==> config.mk <==
export PLATFORM = asap7
export DESIGN_NAME = pc_seq
export DESIGN_NICKNAME = d
export VERILOG_FILES = /design/src/rtl/pc_seq.sv
export SDC_FILE = /design/constraint.sdc
export NUM_CORES = 1
export LEC_CHECK = 0
export BUFFER_PORTS_ARGS = -buffer_cell BUFx2_ASAP7_75t_R
export CAP_MARGIN = 10
export CORE_MARGIN = 1.2
export CORE_UTILIZATION = 47
export CORNER = WC
export DETAILED_ROUTE_END_ITERATION = 16
export PLACE_DENSITY = 0.67
export SYNTH_ARGS = -nofsm -noshare
export SYNTH_HDL_FRONTEND = slang
export SYNTH_SLANG_ARGS = --single-unit
==> constraint.sdc <==
# times in ps, capacitances in fF
create_clock -name clk -period 730 [get_ports clk]
set_input_delay 146 -clock clk [delete_from_list [all_inputs] [get_ports clk]]
set_output_delay 146 -clock clk [all_outputs]
set_load 5 [all_outputs]
==> src/rtl/pc_seq.sv <==
// Program-counter sequencer: fetch handshake, next-PC resolution with a return-address stack.
// Optional vectored interrupt support is compiled in with `define PCSEQ_IRQ_EN.
module pc_seq #(
   parameter int          RAS_DEPTH = 8,
   parameter logic [15:0] RESET_VEC = 16'h0000,
   parameter logic [15:0] IRQ_VEC   = 16'h0004
) (
   input  logic                         clk,
   input  logic                         rst,
   input  logic [15:0]                  pc_q,
   output logic                         pc_en,
   output logic                         pc_inc,
   output logic [15:0]                  pc_d,
   output logic                         imem_req,
   input  logic                         imem_ack,
   output logic                         ir_valid,
   input  logic                         ex_done,
   input  logic [2:0]                   ex_op,
   input  logic [15:0]                  ex_target,
   input  logic                         irq,
   output logic                         irq_ack,
   output logic                         halted,
   output logic [$clog2(RAS_DEPTH):0]   ras_cnt,
   output logic                         ras_err
);

   localparam int AW = $clog2(RAS_DEPTH);
   localparam int CW = AW + 1;

   localparam logic [2:0] OP_JUMP = 3'd1;
   localparam logic [2:0] OP_CALL = 3'd2;
   localparam logic [2:0] OP_RET  = 3'd3;
   localparam logic [2:0] OP_HALT = 3'd4;
   localparam logic [2:0] OP_RETI = 3'd5;

   typedef enum logic [2:0] {S_LOAD, S_FETCH, S_EXEC, S_CHK, S_HALT} state_t;

   state_t        state, nstate;
   logic [15:0]   ras [RAS_DEPTH];
   logic          push, pop, err_set;
   logic [15:0]   push_val;
   logic          ras_full, ras_empty;
   logic [AW-1:0] top_idx;
   logic [15:0]   ras_top;

`ifdef PCSEQ_IRQ_EN
   logic ie, ie_clr, ie_set;
`else
   logic unused_irq;
   localparam logic [15:0] UNUSED_IRQ_VEC = IRQ_VEC;
   assign unused_irq = irq;
`endif

   assign ras_full  = (ras_cnt == CW'(RAS_DEPTH));
   assign ras_empty = (ras_cnt == '0);
   assign top_idx   = AW'(ras_cnt - CW'(1));
   assign ras_top   = ras[top_idx];

   // Outputs are decoded from state and inputs; everything is forced quiet while rst is high.
   always_comb begin
      nstate   = state;
      pc_en    = 1'b0;
      pc_inc   = 1'b0;
      pc_d     = '0;
      imem_req = 1'b0;
      ir_valid = 1'b0;
      irq_ack  = 1'b0;
      push     = 1'b0;
      pop      = 1'b0;
      err_set  = 1'b0;
      push_val = pc_q + 16'd1;
`ifdef PCSEQ_IRQ_EN
      ie_clr   = 1'b0;
      ie_set   = 1'b0;
`endif
      if (!rst) begin
         case (state)
            S_LOAD: begin
               pc_en  = 1'b1;
               pc_d   = RESET_VEC;
               nstate = S_FETCH;
            end
            S_FETCH: begin
               imem_req = 1'b1;
               if (imem_ack) begin
                  ir_valid = 1'b1;
                  nstate   = S_EXEC;
               end
            end
            S_EXEC: begin
               if (ex_done) begin
                  nstate = S_CHK;
                  case (ex_op)
                     OP_JUMP: begin
                        pc_en = 1'b1;
                        pc_d  = ex_target;
                     end
                     OP_CALL: begin
                        pc_en = 1'b1;
                        pc_d  = ex_target;
                        push  = 1'b1;
                     end
                     OP_RET, OP_RETI: begin
                        if (!ras_empty) begin
                           pc_en = 1'b1;
                           pc_d  = ras_top;
                           pop   = 1'b1;
                        end else begin
                           pc_inc  = 1'b1;
                           err_set = 1'b1;
                        end
`ifdef PCSEQ_IRQ_EN
                        if (ex_op == OP_RETI) ie_set = 1'b1;
`endif
                     end
                     OP_HALT: begin
                        pc_inc = 1'b1;
                        nstate = S_HALT;
                     end
                     default: pc_inc = 1'b1;
                  endcase
               end
            end
            S_CHK: begin
               nstate = S_FETCH;
`ifdef PCSEQ_IRQ_EN
               // pc_q already holds the resume address when we get here
               if (irq && ie) begin
                  push     = 1'b1;
                  push_val = pc_q;
                  pc_en    = 1'b1;
                  pc_d     = IRQ_VEC;
                  irq_ack  = 1'b1;
                  ie_clr   = 1'b1;
               end
`endif
            end
            S_HALT: begin
`ifdef PCSEQ_IRQ_EN
               if (irq && ie) nstate = S_CHK;
`endif
            end
            default: nstate = S_LOAD;
         endcase
      end
   end

   always_ff @(posedge clk) begin
      if (rst) begin
         state   <= S_LOAD;
         ras_cnt <= '0;
         ras_err <= 1'b0;
         halted  <= 1'b0;
`ifdef PCSEQ_IRQ_EN
         ie      <= 1'b1;
`endif
      end else begin
         state  <= nstate;
         halted <= (nstate == S_HALT);
         if (push) begin
            if (ras_full) ras_err <= 1'b1;
            else          ras_cnt <= ras_cnt + CW'(1);
         end
         if (pop)     ras_cnt <= ras_cnt - CW'(1);
         if (err_set) ras_err <= 1'b1;
`ifdef PCSEQ_IRQ_EN
         if (ie_clr)      ie <= 1'b0;
         else if (ie_set) ie <= 1'b1;
`endif
      end
   end

   // Stack storage is plain data; only the occupancy count is reset.
   always_ff @(posedge clk) begin
      if (push && !ras_full) ras[ras_cnt[AW-1:0]] <= push_val;
   end

endmodule

Word level (Yosys, flattened, before mapping)
Memory sizes are Yosys's and may differ from the RTL's. Cells that the tools add are included.

Register bits: 9. Memory bits (writable): 128. Output and inout port bits: 27. Word-level logic and storage cells: 77. Memories kept: 1.

Memories: ras (words 8, width 16, read ports 1, clocked after Yosys merged registers in 0, wr ports 1, line 39) `logic [15:0] ras [RAS_DEPTH];`.

Add/sub/neg operators: 3. Equality and inequality tests: 12. Multiplexer cells: 45. Reduce and logical (&&, ||, !) cells: 12.

Operators with widths (number): 16-bit two-way mux (4); 16-bit case mux with 2 select lines (1); 1-bit two-way mux (29); 16-bit by 1-bit adder with 16-bit output (second input constant) (1); 3-bit by 2-bit equality test with 1-bit output (second input constant) (4); 3-bit equality test (second input constant) (4); 3-bit two-way mux (4); 4-bit two-way mux (3); 3-bit case mux with 4 select lines (1); 3-bit by 1-bit equality test with 1-bit output (second input constant) (2); 1-bit case mux with 2 select lines (3); 2-bit nonzero test (3); 2-bit OR reduction (3); 4-bit by 1-bit adder with 4-bit output (second input constant) (1); 4-bit equality test (second input constant) (1); 4-bit logical NOT (1); 2-bit AND reduction (2); 4-bit by 1-bit subtractor with 4-bit output (second input constant) (1); 3-bit logical NOT (1); 2-bit inequality test (second input constant) (1); 1-bit logical AND (1); 1-bit logical NOT (1).

Logic depth before layout (Yosys ltp)
Word-level depth: 8. Mapped depth: 8. Gate-level depth less buffers: 5.

Worst setup path before layout
OpenSTA, ideal clock, no wires.

Path kind: in2out. From: input ex_done. To: output pc_d[10]. Arrival time: 470.4 ps. Path slack: 113.6 ps. Cell stages on the path: 7. Buffers on the path: 3. Path through: INVx1 OR5x1 BUFx3 BUFx3 NOR2x1 BUFx2 AO21x1.

Word-level cells in the longest chain between the ends: 3.

RTL lines: start: declaration (line 17) `input logic ex_done,`; 16-bit two-way mux (line 91) `if (ex_done) begin`; 16-bit two-way mux (line 77) `case (state)`; 16-bit two-way mux (line 76) `if (!rst) begin`; end: declaration (line 13) `output logic [15:0] pc_d,`.

Every way passes these cells.

Worst setup path in the final report
From: register ras_cnt[0]. To: output pc_d[14].

Word-level cells in the longest chain between the ends: 7. Elaborated cells on any way between the ends: 8. Classes of those cells: add/sub (1); mux (5); reduce/logical (1); memory (1).

RTL lines: start: declaration (line 23) `output logic [$clog2(RAS_DEPTH):0] ras_cnt,`; start signal: assignment (line 162) `else ras_cnt <= ras_cnt + CW'(1);`; start signal: assignment (line 164) `if (pop) ras_cnt <= ras_cnt - CW'(1);`; 4-bit by 1-bit subtractor with 4-bit output; memory 8 x 16 bit; 16-bit two-way mux * (line 104) `if (!ras_empty) begin`; 16-bit case mux with 2 select lines * (line 93) `case (ex_op)`; 16-bit two-way mux * (line 91); 16-bit two-way mux * (line 77); 16-bit two-way mux * (line 76).

Every way passes the cells marked *; elsewhere a longest branch is shown, timed or not.

==> summary.md <==
| Metric | Value |
|---|---|
| Sw Ratio | `22.7%` |
| Core area | `around 220 sq um` |
| Synth top area share | `roughly two fifths` |
| DR pass1 iterations | `4` |
| CP endpoint kind | `output pin` |
| Global route hottest layer | `M2` |
| Die height | `17.3 microns` |
| Peak supply drop | `between 1.5 and 2 mV` |
| Net Switching | `~90 uW` |
| Power Total | `~410 uW` |
| Post-detail-place hpwl | `1.37 mm` |
| Combinational share of power | `about 5.6%` |
| WP data required | `584 ps` |
| M2 Track Usage GR | `between 20% and 30%` |
| Static leakage | `1710 nW` |
| Synth Area per Inst | `0.124 sq um` |
| Total Wirelength | `2.24 mm` |
| DRC | `0` |
| Vias in the first global route | `6379` |
| WHS Endpoint | `ras_cnt[2]` |
| Internal cell power | `slightly above 300 uW` |
| Longest Clk Path Bufs | `2` |
| Worst Tran Pin Value | `about 260 ps` |
| Worst hold path startpoint | `rst` |
| Initial Util | `48.2%` |
| Cell count after synthesis | `between 800 and 900` |
| Min Hold Slack | `just under 50 ps` |
| Top cells by count, synth | `NAND2x1, DFFHQNx1, OA21x2, INVx1, OA211x2` |
| GR Layer Usage M4 | `2.62%` |
| CTS tree | `built` |
| Port bufs | `64` |
| CP arrival | `approximately 570 ps` |
| Global route overflow | `0` |
| Global-route usage over all layers | `8.76%` |
| Power Dens Cells | `roughly 3400 mW/mm^2` |
| Placed instance area | `~110 sq um` |
| Prevailing post-synth register cell | `DFFHQNx1` |
| Post-synthesis cell area | `104 sq um` |
| Clock tree root driver cell | `BUFx4` |
| YS warnings | `1` |
| DR WL/cell | `approximately 2.2 microns` |
| Slew margin rel. | `17.6%` |
| Crit path max fanout | `8` |
| Ant diodes | `0` |
| Fin area | `118 sq um` |
| Worst reg2reg path endpoint | `ras[5][12]` |
| Area Overhead vs Synth | `13.5%` |
| Most common cell in the netlist | `NAND2x1` |
| RSZ-0062 raised after global routing | `true` |
| Setup slack, reg-to-reg | `175 ps` |
| Final setup fails | `0` |
| DRT iter0 DRCs | `160` |
| M3 Use GR | `between 15 and 20%` |
| Fill cells | `around 1200` |
| Reg2reg start | `state[0]` |
| Worst r2r path cells | `7` |
| NumNets Final | `approximately 940` |
| Async set-reset flop share out of synthesis | `0%` |
| H-tree lvl count | `4` |
| Yosys reg bits | `137` |
| Hold Path Class | `input pin to flop` |
| Vias | `~7400` |
| Top cells by area, synth | `DFFHQNx1, NAND2x1, OA21x2` |
| Seq pwr share | `between 40 and 50%` |
| TritonCTS buffer count | `17` |
| Critical setup path kind | `flop to output pin` |
| Minimum clock period | `a little over 700 ps` |
| Period utilization | `98.5%` |
| Clock share of power | `49.3%` |
| Worst-Skew Late Latency | `roughly 120 ps` |
| First-pass GRT wire length | `3.35 mm` |
| Boundary pin count | `67` |
| Post-synthesis sequential area ratio | `about two fifths` |
| Share of layout cells above drive strength 1 | `about two fifths` |
| Hold path depth | `2` |
| Syn nets | `~900` |
| Max Cap Violations | `0` |
| Element type at the critical path start | `flop` |
| Cell taking the most area after synthesis | `DFFHQNx1` |
| Clk sinks | `137` |
| Worst Skew | `slightly below 9 ps` |
| Fmax | `between 1 and 1.5 GHz` |
| Largest net degree at the start of global routing | `between 50 and 60` |
| Worst-path clk slew | `~24 ps` |
| Status | `finished, final reports clean` |
| Cell row count | `54` |
| Pins Over Slew Limit | `0` |
| Routability cong. | `approximately 0.53` |
| Horiz. Die Dim | `roughly 17 microns` |
| Die ar. | `298 sq um` |
| Vias per cell | `around 7.3` |
| Post-synthesis cell type count | `31` |
| Routed Antenna Nets | `0` |
| Fin. Hold Viols | `0` |
-- per-stage QoR --
| step | TNS (ps) | instances | setup slack (ps) | util [%] |
|---|---|---|---|---|
| finish | 0 | 1024 | 10.6 | 54.7 |
| floorplan | 0 | 836 | 114 | - |
| global placement | 0 | 975 | 62.8 | 50.4 |
| detailed placement | 0 | 975 | 61.0 | 50.4 |
| CTS | -4.94 | 1013 | -1.76 | 53.9 |
| global route | -8.27 | 1024 | -4.41 | 54.7 |
-- kinds of logic after synthesis --
kind of cell,synth area share (%)
AOI/OAI and AO/OA,22.7
buffers and inverters,8.73
xor gates and xnor gates,2.93
DFF,38.4
and+or+nand+nor,27.2
other,0.0420
-- registers in the layout, indices dropped and copies added, names as in the netlist --
register and count:
halted 1, ras 128, ras_cnt 4, ras_err 1, state 3
-- worst max path at each step --
stage                     from        to  slack, ps  depth (start not counted)
finish              ras_cnt[0]  pc_d[14]         11                          6
global route        ras_cnt[0]  pc_d[14]         -4                          6
CTS                 ras_cnt[0]   pc_d[5]         -2                          7
detailed placement    ex_op[1]  pc_d[14]         61                          8
global placement      ex_op[1]  pc_d[14]         63                          8
floorplan              ex_done  pc_d[10]        114                          7
-- layer usage --
metal / share of wire (%) / wire length [microns] / vias to the layer above
M7: 0 / 0 / -
M6: 0 / 0 / 0
M5: 1.5 / 34 / 0
M4: 9.7 / 217 / 25
M3: 44 / 983 / 369
M2: 45 / 1010 / 4104
M1: - / - / 2938
-- area by class of cell --
type	count	area, sq um	area share, %
Tap cell	108	3.15	2.67
Clock buffer	22	4.96	4.20
Tie cell	1	0.0437	0.0370
Inverter	83	3.69	3.12
Sequential cell	137	40.0	33.9
Timing Repair Buffer	105	8.85	7.50
Clock inverter	10	1.71	1.44
Multi-Input combinational cell	558	55.7	47.1
-- layout by cell type (no fill, tap or decap), drive strengths merged --
master	count
NOR3	1
TIELO	1
NAND3	1
NOR2	7
BUF	127
AO22	1
OAI21	1
INV	90
AOI21	15
OR4	5
AND2	23
AO32	3
NAND2	176
AO221	1
OR3	40
DFFHQN	137
XNOR2	12
OA21	115
AO21	18
CKINVDC	3
OA211	67
AND4	11
OR2	10
AND5	1
OR5	8
AND3	33
XOR2	9
-- worst max-delay path: stages, from the launching register on --
cell      delay [ps]
DFFHQNx3         141
NAND2x2           45
XNOR2x2           89
OR3x1             58
AND3x4            40
AO21x1            34
BUFx3             37
-- power groups by stage --
stage	clock, mW	sequential [mW]	combinational [mW]
after floorplan	0	0.189	0.0167
after global routing	0.207	0.183	0.0240
after detailed placement	0	0.189	0.0226
after CTS	0.201	0.183	0.0227
final	0.200	0.183	0.0229
after global placement	0	0.189	0.0225
-- what timing repair did --
action                     4_1_cts  5_1_grt
setup endpoints to repair       16       16
gates cloned                     2        3
pin swaps                        2       18
setup buffers                    4        8
hold buffers                     0        0
gates resized for setup          7       27
Note: power is estimated with default switching activity, not from simulation.
